<file path="src/rtl/reg_bus_arbiter_pkg.sv">
// Shared types and constants for the tile register-bus arbiter.
// The optional read timeout is enabled by defining REG_BUS_TIMEOUT_EN.
package reg_bus_arbiter_pkg;

    // Number of components on the register bus; comp ids at or above this are rejected.
    localparam int ID_LAST    = 8;
    localparam int COMP_IDX_W = $clog2(ID_LAST);

    typedef logic [31:0] reg_data_t;

    // One single-beat register access as presented by a requester.
    typedef struct packed {
        logic      write;
        logic [7:0] comp;
        logic [7:0] addr;
        reg_data_t wdata;
    } reg_bus_req_t;

    // Data returned when a read times out or the component id is out of range.
    localparam reg_data_t REG_BUS_TIMEOUT_DATA = 32'hDEAD_BEEF;

    typedef enum logic [2:0] {
        ST_IDLE,
        ST_WR,
        ST_AR,
        ST_RWAIT,
        ST_RESP
    } arb_state_t;

    localparam logic [7:0] COMP_LIMIT = 8'(ID_LAST);

    function automatic logic comp_in_range(input logic [7:0] comp);
        return comp < COMP_LIMIT;
    endfunction

endpackage

</file>
<file path="src/rtl/reg_bus_arbiter_rr_arb.sv">
// Rotating-priority one-hot grant for N_REQ requesters. The search starts at
// the pointer and wraps; the pointer moves past the winner only when the
// grant is actually accepted, so a held request is served within N_REQ-1
// other transactions.
module reg_bus_rr_arb #(
    parameter int N_REQ = 2
) (
    input  logic                     clk,
    input  logic                     rstn,
    input  logic [N_REQ-1:0]         req_valid,
    input  logic                     accept,
    output logic [N_REQ-1:0]         grant,
    output logic [$clog2(N_REQ)-1:0] grant_idx,
    output logic                     grant_any
);
    localparam int IDX_W = $clog2(N_REQ);
    localparam logic [IDX_W-1:0] LAST_IDX = IDX_W'(N_REQ - 1);

    logic [IDX_W-1:0] ptr_q, ptr_d;
    logic [IDX_W-1:0] cand;

    function automatic logic [IDX_W-1:0] rot_idx(input logic [IDX_W-1:0] base, input int offset);
        int sum;
        sum = int'(base) + offset;
        if (sum >= N_REQ) sum = sum - N_REQ;
        return IDX_W'(sum);
    endfunction

    // Pick the first valid requester at or after the pointer.
    always_comb begin
        // NOTE: every variable gets a default before the loop so no path leaves it unassigned (no latch).
        grant     = '0;
        grant_idx = '0;
        grant_any = 1'b0;
        cand      = '0;
        for (int k = 0; k < N_REQ; k++) begin
            cand = rot_idx(ptr_q, k);
            if (!grant_any && req_valid[cand]) begin
                grant_any   = 1'b1;
                grant_idx   = cand;
                grant[cand] = 1'b1;
            end
        end
    end

    // Advance the pointer to the requester after the accepted winner.
    always_comb begin
        ptr_d = ptr_q;
        if (accept) begin
            ptr_d = (grant_idx == LAST_IDX) ? '0 : grant_idx + 1'b1;
        end
    end

    // Pointer register.
    always_ff @(posedge clk or negedge rstn) begin
        // NOTE: sequential state uses non-blocking assignments so all flops update from pre-edge values.
        if (!rstn) ptr_q <= '0;
        else       ptr_q <= ptr_d;
    end

endmodule

</file>
<file path="src/rtl/reg_bus_arbiter.sv">
// Shares a tile's component register bus between N_REQ requesters, one
// single-beat 32b read or write at a time, with round-robin fairness.
// Define REG_BUS_TIMEOUT_EN to bound the read wait to TIMEOUT_CYCLES cycles,
// after which an error response carrying TIMEOUT_DATA is returned.
module reg_bus_arbiter
    import reg_bus_arbiter_pkg::*;
#(
    parameter int        N_REQ          = 2,
    parameter int        TIMEOUT_CYCLES = 1024,
    parameter reg_data_t TIMEOUT_DATA   = REG_BUS_TIMEOUT_DATA
) (
    input  logic                          clk,
    input  logic                          rstn,
    input  logic [N_REQ-1:0]              req_valid,
    output logic [N_REQ-1:0]              req_ready,
    input  reg_bus_req_t [N_REQ-1:0]      req,
    output logic [N_REQ-1:0]              resp_valid,
    input  logic [N_REQ-1:0]              resp_ready,
    output reg_data_t                     resp_data,
    output logic                          resp_err,
    output logic [15:0]                   reg_bus_waddr,
    output reg_data_t                     reg_bus_wdata,
    output logic [ID_LAST-1:0]            reg_bus_wvalid,
    output logic [ID_LAST-1:0]            reg_bus_arvalid,
    output logic [15:0]                   reg_bus_araddr,
    input  logic [ID_LAST-1:0]            reg_bus_rvalid,
    input  reg_data_t [ID_LAST-1:0]       reg_bus_rdata
);
    localparam int IDX_W = $clog2(N_REQ);

    if (N_REQ < 2 || TIMEOUT_CYCLES < 1) begin : g_bad_params
        $error("reg_bus_arbiter: N_REQ must be >= 2 and TIMEOUT_CYCLES >= 1");
    end

    arb_state_t              state_q, state_d;
    logic [N_REQ-1:0]        grant_q, grant_d;
    logic [COMP_IDX_W-1:0]   comp_q, comp_d;
    logic [7:0]              addr_q, addr_d;
    reg_data_t               wdata_q, wdata_d;
    reg_data_t               data_q, data_d;
    logic                    err_q, err_d;

    logic [N_REQ-1:0]        grant;
    logic [IDX_W-1:0]        grant_idx;
    logic                    grant_any;
    logic                    accept;
    reg_bus_req_t            sel_req;
    logic                    sel_bad;
    logic                    resp_hs;
    logic                    rd_return;
    logic [ID_LAST-1:0]      comp_onehot;

`ifdef REG_BUS_TIMEOUT_EN
    localparam int TMO_W = $clog2(TIMEOUT_CYCLES + 1);
    localparam logic [TMO_W-1:0] TMO_LAST = TMO_W'(TIMEOUT_CYCLES - 1);
    logic [TMO_W-1:0]        tmo_cnt_q, tmo_cnt_d;
    logic                    tmo_expired;
    assign tmo_expired = (tmo_cnt_q == TMO_LAST);
`endif

    assign accept      = (state_q == ST_IDLE) && grant_any;
    assign sel_req     = req[grant_idx];
    assign sel_bad     = !comp_in_range(sel_req.comp);
    assign resp_hs     = |(resp_ready & grant_q);
    assign rd_return   = reg_bus_rvalid[comp_q];
    assign comp_onehot = {{(ID_LAST-1){1'b0}}, 1'b1} << comp_q;

    reg_bus_rr_arb #(
        .N_REQ (N_REQ)
    ) u_rr_arb (
        .clk       (clk),
        .rstn      (rstn),
        .req_valid (req_valid),
        .accept    (accept),
        .grant     (grant),
        .grant_idx (grant_idx),
        .grant_any (grant_any)
    );

    // State register; reset aborts any transaction in flight without a response.
    always_ff @(posedge clk or negedge rstn) begin
        if (!rstn) state_q <= ST_IDLE;
        else       state_q <= state_d;
    end

    // Next-state logic: one transaction at a time, IDLE -> strobe -> (wait) -> RESP.
    always_comb begin
        state_d = state_q;
        unique case (state_q)
            ST_IDLE: begin
                if (grant_any) begin
                    if (sel_bad)            state_d = ST_RESP;
                    else if (sel_req.write) state_d = ST_WR;
                    else                    state_d = ST_AR;
                end
            end
            ST_WR:    state_d = ST_RESP;
            ST_AR:    state_d = ST_RWAIT;
            ST_RWAIT: begin
                if (rd_return) state_d = ST_RESP;
`ifdef REG_BUS_TIMEOUT_EN
                else if (tmo_expired) state_d = ST_RESP;
`endif
            end
            ST_RESP:  if (resp_hs) state_d = ST_IDLE;
            default:  state_d = ST_IDLE;
        endcase
    end

    // Datapath next values: capture the winning request, then the response payload.
    always_comb begin
        grant_d = grant_q;
        comp_d  = comp_q;
        addr_d  = addr_q;
        wdata_d = wdata_q;
        data_d  = data_q;
        err_d   = err_q;
`ifdef REG_BUS_TIMEOUT_EN
        tmo_cnt_d = tmo_cnt_q;
`endif
        unique case (state_q)
            ST_IDLE: begin
                if (grant_any) begin
                    grant_d = grant;
                    comp_d  = sel_req.comp[COMP_IDX_W-1:0];
                    addr_d  = sel_req.addr;
                    wdata_d = sel_req.wdata;
                    data_d  = sel_bad ? TIMEOUT_DATA : '0;
                    err_d   = sel_bad;
                end
            end
`ifdef REG_BUS_TIMEOUT_EN
            ST_AR: tmo_cnt_d = '0;
`endif
            ST_RWAIT: begin
                if (rd_return) begin
                    data_d = reg_bus_rdata[comp_q];
                    err_d  = 1'b0;
                end
`ifdef REG_BUS_TIMEOUT_EN
                else if (tmo_expired) begin
                    data_d = TIMEOUT_DATA;
                    err_d  = 1'b1;
                end else begin
                    tmo_cnt_d = tmo_cnt_q + 1'b1;
                end
`endif
            end
            default: ;
        endcase
    end

    // Datapath registers; all cleared so every bus output reads 0 in reset.
    always_ff @(posedge clk or negedge rstn) begin
        if (!rstn) begin
            grant_q <= '0;
            comp_q  <= '0;
            addr_q  <= '0;
            wdata_q <= '0;
            data_q  <= '0;
            err_q   <= 1'b0;
        end else begin
            grant_q <= grant_d;
            comp_q  <= comp_d;
            addr_q  <= addr_d;
            wdata_q <= wdata_d;
            data_q  <= data_d;
            err_q   <= err_d;
        end
    end

`ifdef REG_BUS_TIMEOUT_EN
    // Read-wait cycle counter.
    always_ff @(posedge clk or negedge rstn) begin
        if (!rstn) tmo_cnt_q <= '0;
        else       tmo_cnt_q <= tmo_cnt_d;
    end
`endif

    // Outputs decoded from state; strobes are single-cycle because WR/AR last one cycle.
    always_comb begin
        req_ready       = (state_q == ST_IDLE) ? grant : '0;
        resp_valid      = (state_q == ST_RESP) ? grant_q : '0;
        resp_data       = (state_q == ST_RESP) ? data_q : '0;
        resp_err        = (state_q == ST_RESP) && err_q;
        reg_bus_waddr   = {8'b0, addr_q};
        reg_bus_araddr  = {8'b0, addr_q};
        reg_bus_wdata   = wdata_q;
        reg_bus_wvalid  = (state_q == ST_WR) ? comp_onehot : '0;
        reg_bus_arvalid = (state_q == ST_AR) ? comp_onehot : '0;
    end

endmodule

</file>
<file path="config.mk">
export PLATFORM = ihp-sg13g2
export DESIGN_NAME = reg_bus_arbiter
export DESIGN_NICKNAME = d
export VERILOG_FILES = /design/src/rtl/reg_bus_arbiter_pkg.sv /design/src/rtl/reg_bus_arbiter_rr_arb.sv /design/src/rtl/reg_bus_arbiter.sv
export SDC_FILE = /design/constraint.sdc
export NUM_CORES = 1
export LEC_CHECK = 0
export BUFFER_PORTS_ARGS = -buffer_cell sg13g2_buf_2
export CAP_MARGIN = 20
export CORE_ASPECT_RATIO = 2
export CORE_MARGIN = 20
export CORE_UTILIZATION = 45
export DETAILED_ROUTE_END_ITERATION = 6
export GPL_TIMING_DRIVEN = 0
export PLACE_DENSITY = 0.85
export SLEW_MARGIN = 10
export SYNTH_ARGS = -nofsm -noshare
export SYNTH_HDL_FRONTEND = slang
export SYNTH_SLANG_ARGS = --single-unit
</file>
<file path="constraint.sdc">
create_clock -name clk -period 1.9 [get_ports clk]
set_clock_uncertainty 0.2 [all_clocks]
set_input_delay 0.19 -clock clk [delete_from_list [all_inputs] [get_ports clk]]
set_output_delay 0.19 -clock clk [all_outputs]
set_load 0.005 [all_outputs]
</file>
# After elaboration in Yosys (flattened, before gate mapping)
# Cells that the tools add are included.
word_totals:
  elab_cells: 85
  inputBits: 368
  reg_bits: 82
  output_inout_bits: 117
op_classes:
  shifts: 1
  n_bitwise: 2
  muxes: 41
  add_sub_neg: 4
  n_reduce_logical: 13
  n_lt_le_gt_ge: 9
  n_eq_ne: 7
op_table:
  columns: ["operator", "count"]
  rows:
  - ["32-bit 2-to-1 mux", 5]
  - ["49-bit 2-to-1 mux", 2]
  - ["32-bit binary-select mux with 3-bit select", 1]
  - ["32-bit one-hot mux with 2 select lines", 1]
  - ["1-bit 2-to-1 mux", 16]
  - ["8-bit 2-to-1 mux", 2]
  - ["3-bit one-hot mux with 5 select lines", 1]
  - ["3-bit 2-to-1 mux", 4]
  - ["2-bit 2-to-1 mux", 5]
  - ["8-bit by 4-bit < comparator with 1-bit output, second input constant", 1]
  - ["1-bit by 3-bit left shift with 8-bit output, first input constant", 1]
  - ["3-bit by 2-bit equality test with 1-bit output, second input constant", 2]
  - ["1-bit by 2-bit < comparator with 1-bit output, second input constant", 3]
  - ["2-bit inequality test, second input constant", 3]
  - ["3-bit AND reduction", 2]
  - ["1-bit logical AND", 5]
  - ["3-bit by 4-bit < comparator with 1-bit output, second input constant", 1]
  - ["1-bit binary-select mux with 3-bit select", 1]
  - ["3-bit by 1-bit equality test with 1-bit output, second input constant", 1]
  - ["3-bit equality test, second input constant", 1]
  - ["3-bit zero test", 1]
  - ["1-bit by 1-bit adder with 2-bit output, second input constant", 1]
  - ["2-bit bitwise AND", 1]
  - ["1-bit demux with 1-bit select", 2]
  - ["11 further kinds", 14]

# Longest topological paths before layout
# Gate-level depths: netlist of run 1.
depth:
  ltp_word: 14
  mapped_depth: 9
  depth_no_buf: 5

# Cells and area by module
# Synthesis of run 1 repeated with hierarchy kept, for this count alone.
hier_totals:
  hier_cells: 893
  area_unflattened_um2: 11980.4
by_module_without_submodules:
  columns: ["mod", "cells_per_inst", "area_per_inst_um2", "seq_area_each_um2", "n_inst"]
  rows:
  - ["reg_bus_arbiter", 883, 11857.0, 3968.1, 1]
  - ["reg_bus_rr_arb", 10, 123.4, 49.0, 1]

# Worst setup path after synthesis of run 1
# Ideal clock, no wire load.
synth_path:
  kind: "reg-to-reg"
  startpoint: "reg comp_q[1]"
  endpoint: "reg err_q"
  arrival_ns: 1.176
  path_stages_with_launch: 10
  setup_ns: 0.122
  setup_slack_ns: 0.402
  path_buffers: 4
  period_less_slack_ns: 1.498
  required_ns: 1.578
  cell_sequence: "dfrbpq_1 > buf_16 > nand2b_2 > buf_8 > nor2_1 > or4_1 > o21ai_1 > buf_8 > buf_16 > mux2_1"
synth_between:
  elab_chain_cells: 4
synth_lines:
  columns: ["item", "line_no", "text"]
  rows:
  - ["start, declared", "reg_bus_arbiter.sv:37", "logic [COMP_IDX_W-1:0] comp_q, comp_d;"]
  - ["start signal, assigned", "reg_bus_arbiter.sv:164", "comp_q <= comp_d;"]
  - ["1-bit binary-select mux with 3-bit select", "reg_bus_arbiter.sv:65", "assign rd_return = reg_bus_rvalid[comp_q];"]
  - ["1-bit 2-to-1 mux (not written as such)", "reg_bus_arbiter.sv:65", null]
  - ["2-bit inequality test (no source line)", null, null]
  - ["3-bit AND reduction (no source line)", null, null]
  - ["end signal, assigned", "reg_bus_arbiter.sv:168", "err_q <= err_d;"]
  - ["end, declared", "reg_bus_arbiter.sv:41", "logic err_q, err_d;"]
# No other way between the ends. The select of a mux whose other input is x is not followed.
# A chain may end at the register's enable or synchronous reset.

# Worst setup path after layout of run 1
layout_path:
  startpoint: "reg comp_q[1]"
  endpoint: "reg data_q[12]"
layout_between:
  elab_chain_cells: 4
  word_cells_on_any_way: 8
  classes_between: "eq/ne: 1; mux: 6; reduce/logical: 1"
layout_lines:
  columns: ["item", "line_no", "text"]
  rows:
  - ["32-bit binary-select mux with 3-bit select / 1-bit binary-select mux with 3-bit select (equally long branches)", "reg_bus_arbiter.sv:137, reg_bus_arbiter.sv:65", null]
  - ["32-bit 2-to-1 mux (not written as such) / 1-bit 2-to-1 mux (equally long branches)", "reg_bus_arbiter.sv:137, reg_bus_arbiter.sv:65", null]
  - ["32-bit 2-to-1 mux / 2-bit inequality test (equally long branches)", null, null]
  - ["32-bit one-hot mux with 2 select lines / 3-bit AND reduction (equally long branches)", null, null]
  - ["end signal, assigned", "reg_bus_arbiter.sv:167", "data_q <= data_d;"]
  - ["end, declared", "reg_bus_arbiter.sv:40", "reg_data_t data_q, data_d;"]
# Parallel ways exist; a longest one is shown, timed or not. The select of a mux whose other input is x is not followed.

==> results.sh, run 1 <==
export IMPL_cts_reportedPaths_clkPinSlew_ps=30
export IMPL_powerDensity_mw_per_mm2=579
export IMPL_route_metal3_wl_um=24300
export IMPL_cts_tree="done"
export IMPL_fin_tns_setup_ps=0
export IMPL_crit_chain="buf_16 > buf_4 > or2_1 > buf_4 > nor2_1 > or4_1 > o21ai_1 > buf_8 > buf_16 > buf_4 > mux2_1"
export IMPL_outcome="finished with violations"
export IMPL_metal4_length_um=5440
export IMPL_die_y_um=269
export IMPL_htreeDepth=4
export IMPL_nNetsFinal=1738
export IMPL_fanout_violations=1
export IMPL_grt_max_degree=17
export IMPL_dpl_hpwl_um=41300
export IMPL_hold_class="input port to register"
export IMPL_detail_route_antenna_nets=0
export IMPL_cts_sinks=82
export IMPL_die_area_mm2=0.0415
export IMPL_cts_inserted_buffers=17
export IMPL_drt_wl_total_um=54900
export IMPL_finalWeightedCongestion=0.658
export IMPL_initial_core_util_pct=46.4
export IMPL_wl_per_cell_um=39.7
export IMPL_power_internal_w=0.00748
export IMPL_post_dp_cell_area_mm2=0.0166
export IMPL_synth_seq_cells=82
export IMPL_swShare_pct=32.7
export IMPL_max_stage_delay_ps=210
export IMPL_track_usage_pct=17.2
export IMPL_syn_area_per_cell_um2=16.5
export IMPL_num_vias=8839
export IMPL_die_w_um=154
export IMPL_total_power_w=0.0111
export IMPL_power_frac_comb_pct=53.6
export IMPL_path_class="register to register"
export IMPL_firstDrtPassIters=5
export IMPL_ys_types=31
export IMPL_io_pins=485
export IMPL_seq_area_frac_synth_pct=34.1
export IMPL_cp_end_kind="register"
export IMPL_insertedDiodeCount=0
export IMPL_first_global_vias=8534
export IMPL_p_leak_nw=595
export IMPL_ir_drop_v=0.0107
export IMPL_grt_first_pass_wirelength_um=75300
export IMPL_crit_fanout=8
export IMPL_clock_power_share_pct=17.1
export IMPL_fmax_mhz=534
export IMPL_whs_ps=26.3
export IMPL_worstSetupStartpointType="register"
export IMPL_ctsRootBufferMaster="buf_8"
export IMPL_drive_above_1_share_pct=42.3
export IMPL_port_buffer_count=468
export IMPL_drt_initial_drc_count=716
export IMPL_antenna_found_initial=0
export IMPL_overflow=0
export IMPL_critPathRequiredTime_ps=1870
export IMPL_drv_slew=0
export IMPL_crit_arrival_ps=1850
export IMPL_synth_top_area_cell="dfrbpq_1"
export IMPL_synthCells=713
export IMPL_rows=59
export IMPL_synth_area_leaders="dfrbpq_1 (34%), mux2_1 (25%), nor2_1 (7.6%)"
export IMPL_drc=0
export IMPL_syn_area_mm2=0.0118
export IMPL_p_seq_share_pct=29.4
export IMPL_coreArea_mm2=0.0254
export IMPL_fin_util_pct=75.8
export IMPL_setup_viol=0
export IMPL_p_switching_w=0.00364
export IMPL_finish_instance_area_mm2=0.0192
export IMPL_ys_warn_count=1
export IMPL_highest_layer="Metal5"
export IMPL_yosys_area_top_type_share_pct=34.1
export IMPL_metal2_length_um=25000
export IMPL_period_share_pct=98.6
export IMPL_syn_to_final_growth_pct=63.3
export IMPL_via_per_inst=6.40
export IMPL_slew_headroom_pct=85.6
export IMPL_violations="max-fanout violations"
export IMPL_hold_viol_final=0
export IMPL_min_period_ps=1870
export IMPL_maxCapViolations=0
export IMPL_tightestPinTransition_ps=360
export IMPL_tap_cells=0
export IMPL_clockBufferDepth=2
export IMPL_cp_common_cell="buf_4"
export IMPL_critPathSlowestCell="or4_1"
export IMPL_worstSkewPairLatency_ps=290
[cell families (layout without fill, tap and decap cells)]
kind of cell,after synthesis,after routing,synth area share (%)
AND/OR/NAND/NOR,285,285,19.9
flip-flops,82,82,34.1
multiplexers,179,179,30.3
buffers and inverters,90,744,8.26
AO/OA/AOI/OAI,76,76,7.30
other,1,16,0.0617
[final cells by class]
type	instances	area (µm²)
plain buffers	84	978
clock buffers	17	749
clock inverters	14	76.2
fillers	979	6140
inverters	5	29.0
multi-input cells	540	6900
flip-flops and latches	82	4020
tie cells	16	116
repair buffers	624	6360
[final timing paths]
kind,depth (start not counted),startpoint,end,slack (ps)
max in group asynchronous,6,rstn,reg_bus_wdata[0],430
hold / removal,3,req[42],comp_q[2],30
setup / recovery,11,comp_q[1],data_q[12],30
min in group asynchronous,3,rstn,data_q[31],240
hold reg to reg,1,data_q[10],data_q[10],110
setup reg to reg,11,comp_q[1],data_q[12],30
[placed cells by master (no fill, tap or decap), types with 8 or more instances in the layout]
master / instances
buf_2: 504
nand2_1: 61
nor4_2: 9
inv_1: 18
buf_8: 14
buf_4: 22
a21oi_1: 12
mux2_1: 163
a22oi_1: 30
a21o_1: 29
tielo: 16
mux4_1: 16
nor3_1: 8
dfrbpq_1: 81
nor4_1: 17
and2_1: 37
dlygate4sd3_1: 84
nor2b_1: 10
buf_16: 20
buf_1: 81
nor2_1: 118
[through the flow]
step | std cells | worst slack [ps]
after floorplan | 728 | 402
after global placement | 1196 | -14.2
after detailed placement | 1263 | -426
after CTS | 1379 | 1.01
after global routing | 1382 | -20.0
final | 1382 | 27.2
[registers in the layout, summed over array words and instances (netlist names)]
register,flops
state_q,3
u_rr_arb.ptr_q,1
comp_q,3
addr_q,8
data_q,32
reg_bus_wdata,32
err_q,1
grant_q,2
[critical path: cells and delay by family, from the launching register on]
kind | cells | cell delay [ps]
DFF | 1 | 200
buffers and inverters | 6 | 660
muxes | 1 | 180
AOI/OAI and AO/OA | 1 | 140
and+or+nand+nor | 3 | 360
[power by group through the flow]
stage	Clock, W	Sequential, W	Combinational (W)
after global routing	0.00197	0.00329	0.00628
after CTS	0.00189	0.00322	0.00556
after detailed placement	0	0.00322	0.00524
after global placement	0	0.00323	0.00490
final	0.00190	0.00327	0.00596
after floorplan	0	0.00319	0.00316
[cell usage after synthesis (all sizes together)]
master and count:
buf 85, nor2b 10, dfrbpq 82, mux4 16, inv 5, nor3 9, nand2 63, and2 38
o21ai 3, nand2b 5, nor2 124, nand3b 3, mux2 163, nor4 26, or2 3, or4 3
a21oi 13, a21o 29, tielo 1, nand3 1, a22oi 30, a221oi 1
[metal layers]
| metal | vias up | GRT usage (%) |
|---|---|---|
| Metal1 | 3863 | - |
| Metal4 | 15 | 1.97 |
| Metal3 | 708 | 25.8 |
| Metal2 | 4253 | 43.0 |
| Metal5 | - | 0 |
[what timing repair did]
action                     4_1_cts  5_1_grt
hold endpoints to repair        42        0
resized for setup               44       42
setup buffers                    2        3
setup endpoints to repair       79       72
pin swaps                        3        9
gates cloned                     0        0
hold buffers                    84        0
Power figures use the tool's default switching activity.
==> inputs of run 2 (changes only) <==
- CELL_PAD_IN_SITES_DETAIL_PLACEMENT: unset -> 0
- CELL_PAD_IN_SITES_GLOBAL_PLACEMENT: unset -> 1
- CORE_UTILIZATION: 45 -> 33
- PLACE_DENSITY: 0.85 -> 0.86
- SKIP_LAST_GASP: unset -> 1
==> results.sh, run 2 (synthesis results as in run 1) <==
export IMPL_num_vias=7973
export IMPL_htreeDepth=4
export IMPL_metal2_length_um=24100
export IMPL_setup_viol=0
export IMPL_clock_power_share_pct=17.6
export IMPL_p_leak_nw=1150
export IMPL_drive_above_1_share_pct=40.6
export IMPL_via_per_inst=5.76
export IMPL_fmax_mhz=540
export IMPL_grt_max_degree=17
export IMPL_layout_filler_cells=1846
export IMPL_r2r_start="comp_q[1]"
export IMPL_hold_class="input port to register"
export IMPL_post_dp_cell_area_mm2=0.0166
export IMPL_slew_headroom_pct=83.6
export IMPL_drt_initial_drc_count=455
export IMPL_worstSetupStartpointType="register"
export IMPL_swShare_pct=30.9
export IMPL_coreArea_mm2=0.0347
export IMPL_power_frac_comb_pct=52.1
export IMPL_min_period_ps=1850
export IMPL_hold_viol_final=0
export IMPL_fin_tns_setup_ps=0
export IMPL_final_common_cell="buf_2"
export IMPL_outcome="finished with violations"
export IMPL_drc=0
export IMPL_period_share_pct=97.4
export IMPL_fanout_violations=1
export IMPL_finish_instance_area_mm2=0.0191
export IMPL_first_global_vias=8367
export IMPL_finalWeightedCongestion=0.661
export IMPL_clockBufferDepth=2
export IMPL_insertedDiodeCount=0
export IMPL_tightestPinTransition_ps=412
export IMPL_route_metal3_wl_um=23300
export IMPL_detail_route_antenna_nets=0
export IMPL_port_buffer_count=468
export IMPL_setup_ws_ps=48.7
export IMPL_cts_reportedPaths_clkPinSlew_ps=30
export IMPL_cts_sinks=82
export IMPL_firstDrtPassIters=4
export IMPL_rows=69
export IMPL_regToRegEndpoint="data_q[8]"
export IMPL_syn_to_final_growth_pct=62.4
export IMPL_powerDensity_mw_per_mm2=559
export IMPL_power_internal_w=0.00739
export IMPL_die_y_um=307
export IMPL_nNetsFinal=1740
export IMPL_most_common_layout_cells="buf_2 (492), mux2_1 (163), nor2_1 (116)"
export IMPL_ir_drop_v=0.0124
export IMPL_critPathRequiredTime_ps=1510
export IMPL_p_seq_share_pct=30.2
export IMPL_crit_arrival_ps=1460
export IMPL_violations="max-fanout violations"
export IMPL_p_switching_w=0.00330
export IMPL_hp_start="req_valid[1]"
export IMPL_cts_tree="done"
export IMPL_drv_slew=0
export IMPL_maxCapViolations=0
export IMPL_reg2reg_depth=11
export IMPL_worstSkewPairLatency_ps=300
export IMPL_track_usage_pct=12.4
export IMPL_overflow=0
export IMPL_rsz0062_at_grt="yes"
export IMPL_min_path_cells=4
export IMPL_tap_cells=0
export IMPL_fin_util_pct=55.1
export IMPL_drt_wl_total_um=49800
export IMPL_path_class="register to output port"
export IMPL_cp_end_kind="output port"
export IMPL_whs_ps=47.3
export IMPL_holdPathEnd="reg_bus_wdata[12]"
export IMPL_die_area_mm2=0.0533
export IMPL_metal4_length_um=2290
export IMPL_place_ws_ps=-292
export IMPL_initial_core_util_pct=33.9
export IMPL_die_w_um=174
export IMPL_cts_inserted_buffers=17
export IMPL_crit_fanout=8
export IMPL_dpl_hpwl_um=41500
export IMPL_antenna_found_initial=0
export IMPL_grt_first_pass_wirelength_um=70000
export IMPL_wl_per_cell_um=36.0
export IMPL_r2r_slack_ps=110
export IMPL_ctsRootBufferMaster="buf_8"
export IMPL_io_pins=485
-- run 2: changes by cell type in the layout (fill, tap and decap cells not counted) --
cell	change
buf_1	+16
buf_2	-12
nor4_1	+7
nor4_2	-7
dlygate4sd3_1	+4
buf_4	-3
buf_8	-3
nor2_1	-2
nor2_2	+2
-- run 2: through the flow --
step / power, W / instances
2_1_floorplan: 0.00635 / 728
3_3_place_gp: 0.00812 / 1196
3_5_place_dp: 0.00842 / 1260
4_1_cts: 0.0106 / 1379
5_1_grt: 0.0112 / 1384
6_report: 0.0107 / 1384
-- run 2: layer usage --
metal	GRT usage, %	part of all wire (%)	up-vias
Metal1	-	-	3884
Metal2	30.1	48	3804
Metal3	19.9	47	283
Metal4	0.623	4.6	2
Metal5	0	0.010	-
-- run 2: repair_timing --
action	in CTS	in global routing
endpoints found under the hold margin	44	0
setup endpoints to repair	82	78
pin swaps	1	3
hold buffers	88	0
gates cloned	0	0
setup buffers	1	5
gates resized for setup	30	24
-- run 2: area by class of cell --
| type | count | area [µm²] | share of cell area, % |
|---|---|---|---|
| multi-input combinational | 540 | 6830 | 35.7 |
| timing repair buffer | 626 | 6340 | 33.2 |
| sequential | 82 | 4020 | 21.0 |
| buffer | 84 | 954 | 4.99 |
| clock buffer | 17 | 749 | 3.92 |
| tie | 16 | 116 | 0.607 |
| clock inverter | 14 | 76.2 | 0.399 |
| inverter | 5 | 29.0 | 0.152 |
-- run 2: worst max-delay path by stage --
stage / startpoint / to / cells past startpoint / slack [ps]
after floorplan: comp_q[1] / err_q / 9 / 400
after global placement: rstn / reg_bus_wdata[16] / 1 / 150
after detailed placement: comp_q[0] / data_q[29] / 11 / -290
after CTS: state_q[1] / resp_data[25] / 9 / 8
after global routing: comp_q[0] / reg_bus_arvalid[2] / 10 / -50
final: comp_q[0] / reg_bus_arvalid[2] / 10 / 50
-- run 2: power by group through the flow --
stage | clock, W | combinational (W) | sequential (W)
6_report | 0.00188 | 0.00557 | 0.00323
5_1_grt | 0.00199 | 0.00597 | 0.00327
4_1_cts | 0.00192 | 0.00547 | 0.00322
3_5_place_dp | 0 | 0.00520 | 0.00323
3_3_place_gp | 0 | 0.00489 | 0.00323
2_1_floorplan | 0 | 0.00316 | 0.00319
-- run 2: critical path, cell delays in order, from the launching register on --
cell and delay (ps):
dfrbpq_1 180, buf_8 90, buf_4 90, buf_8 90, buf_8 80, buf_8 90
buf_2 100, buf_8 90, nand2b_2 150, nor2_1 100, buf_2 100
==> inputs of run 3 (changes only) <==
- CORE_MARGIN: 20 -> 30
==> results.sh, run 3 (synthesis results as in run 1) <==
export IMPL_outcome="finished with violations"
export IMPL_violations="max-fanout violations"
export IMPL_period_share_pct=96.1
export IMPL_rows=70
export IMPL_cp_end_kind="register"
export IMPL_cts_tree="done"
export IMPL_max_stage_delay_ps=370
export IMPL_crit_family="buffers and inverters"
export IMPL_htreeDepth=4
export IMPL_nNetsFinal=1743
export IMPL_rsz0062_at_grt="no"
export IMPL_powerDensity_mw_per_mm2=565
export IMPL_tightestPinTransition_ps=421
export IMPL_syn_to_final_growth_pct=62.8
export IMPL_p_leak_nw=1170
export IMPL_final_common_cell="buf_2"
export IMPL_cts_inserted_buffers=17
export IMPL_most_common_layout_cells="buf_2 (494), mux2_1 (163), nor2_1 (122)"
export IMPL_finalWeightedCongestion=0.642
export IMPL_first_global_vias=8370
export IMPL_grt_first_pass_wirelength_um=71900
export IMPL_critPathSlowestCell="buf_1"
export IMPL_initial_core_util_pct=33.5
export IMPL_detail_route_antenna_nets=0
export IMPL_io_pins=485
export IMPL_drv_slew=0
export IMPL_dpl_hpwl_um=45500
export IMPL_ctsRootBufferMaster="buf_8"
export IMPL_crit_arrival_ps=1810
export IMPL_drive_above_1_share_pct=40.0
export IMPL_hold_viol_final=0
export IMPL_overflow=0
export IMPL_drt_initial_drc_count=395
export IMPL_cts_sinks=82
export IMPL_setup_ws_ps=74.5
export IMPL_antenna_found_initial=0
export IMPL_die_w_um=194
export IMPL_via_per_inst=5.65
export IMPL_critPathRequiredTime_ps=1880
export IMPL_slew_headroom_pct=83.2
export IMPL_r2r_start="comp_q[1]"
export IMPL_place_ws_ps=-380
export IMPL_hp_start="req[42]"
export IMPL_clockBufferDepth=2
export IMPL_path_class="register to register"
export IMPL_insertedDiodeCount=0
export IMPL_maxCapViolations=0
export IMPL_fmax_mhz=548
export IMPL_grt_max_degree=17
export IMPL_crit_chain="buf_16 > buf_8 > buf_2 > buf_1 > mux4_1 > nor2b_1 > a21oi_1 > nor2_1 > mux2_1"
export IMPL_crit_fanout=8
export IMPL_port_buffer_count=468
export IMPL_cts_reportedPaths_clkPinSlew_ps=30
export IMPL_total_power_w=0.0108
export IMPL_num_vias=7841
export IMPL_hold_class="input port to register"
export IMPL_coreArea_mm2=0.0352
export IMPL_worstSkewPairLatency_ps=300
export IMPL_die_area_mm2=0.0633
export IMPL_fanout_violations=1
export IMPL_startpoint="comp_q[1]"
export IMPL_drt_wl_total_um=53200
export IMPL_worstSetupStartpointType="register"
export IMPL_drc=0
export IMPL_firstDrtPassIters=4
export IMPL_wl_per_cell_um=38.3
export IMPL_ir_drop_v=0.0179
export IMPL_setup_viol=0
export IMPL_die_y_um=327
export IMPL_tap_cells=0
export IMPL_track_usage_pct=10.9
export IMPL_cp_buffers_inverters=4
export IMPL_min_period_ps=1830
-- run 3: cell count changes in the layout (fill, tap and decap cells not counted), moves of 2 or more --
cell / delta
buf_4: -3
buf_2: +2
nand2b_1: +2
nor2_1: +6
dlygate4sd3_1: -2
buf_8: +4
nand2b_2: -2
nor2_2: -6
-- run 3: final timing paths --
check	end	slack (ps)	cells after the start
worst max-delay path	data_q[22]	70	9
worst min-delay path	comp_q[2]	30	3
worst max register to register	data_q[22]	70	9
worst min register to register	reg_bus_wdata[8]	120	1
max in group asynchronous	addr_q[3]	620	5
min in group asynchronous	data_q[25]	270	3
-- run 3: cell type report --
cell class	instances	area (µm²)
Multi-Input combinational cell	540	6790
Inverter	5	27.2
Buffer	83	971
Clock inverter	14	76.2
Tie cell	16	116
Fill cell	1930	16000
Clock buffer	17	749
Timing Repair Buffer	630	6420
Sequential cell	82	4020
-- run 3: power breakdown --
group	internal, W	switching (W)
Sequential	0.00301	0.000211
Combinational	0.00320	0.00251
Clock	0.00128	0.000604
-- run 3: what timing repair did --
item | in CTS | in global routing
hold endpoints to repair | 43 | 0
setup buffers | 5 | 5
hold buffers | 86 | 0
gates resized for setup | 41 | 14
setup endpoints to repair | 85 | 62
pin swaps | 3 | 2
-- run 3: per-stage QoR --
step                util (%)  hold WS (ps)  area, µm²  TNS (ps)  std cells
finish                  54.5          31.0      19200         0       1387
global route            54.5          16.1      19200         0       1387
CTS                     54.2          17.4      19100         0       1384
detailed placement      47.2           109      16600    -11890       1262
global placement        45.8           108      16100         0       1196
floorplan                  -          83.5      11900         0        728
-- run 3: routing by layer --
metal / vias to the layer above / track usage (%) / wire length [µm]
Metal5: - / 0 / 0
Metal4: 0 / 0.208 / 1660
Metal3: 212 / 18.8 / 26200
Metal2: 3744 / 25.2 / 25300
Metal1: 3885 / - / -
-- run 3: tightest hold or removal path, stage by stage --
cell and delay [ps]:
buf_2 50, mux2_1 120, mux2_1 110
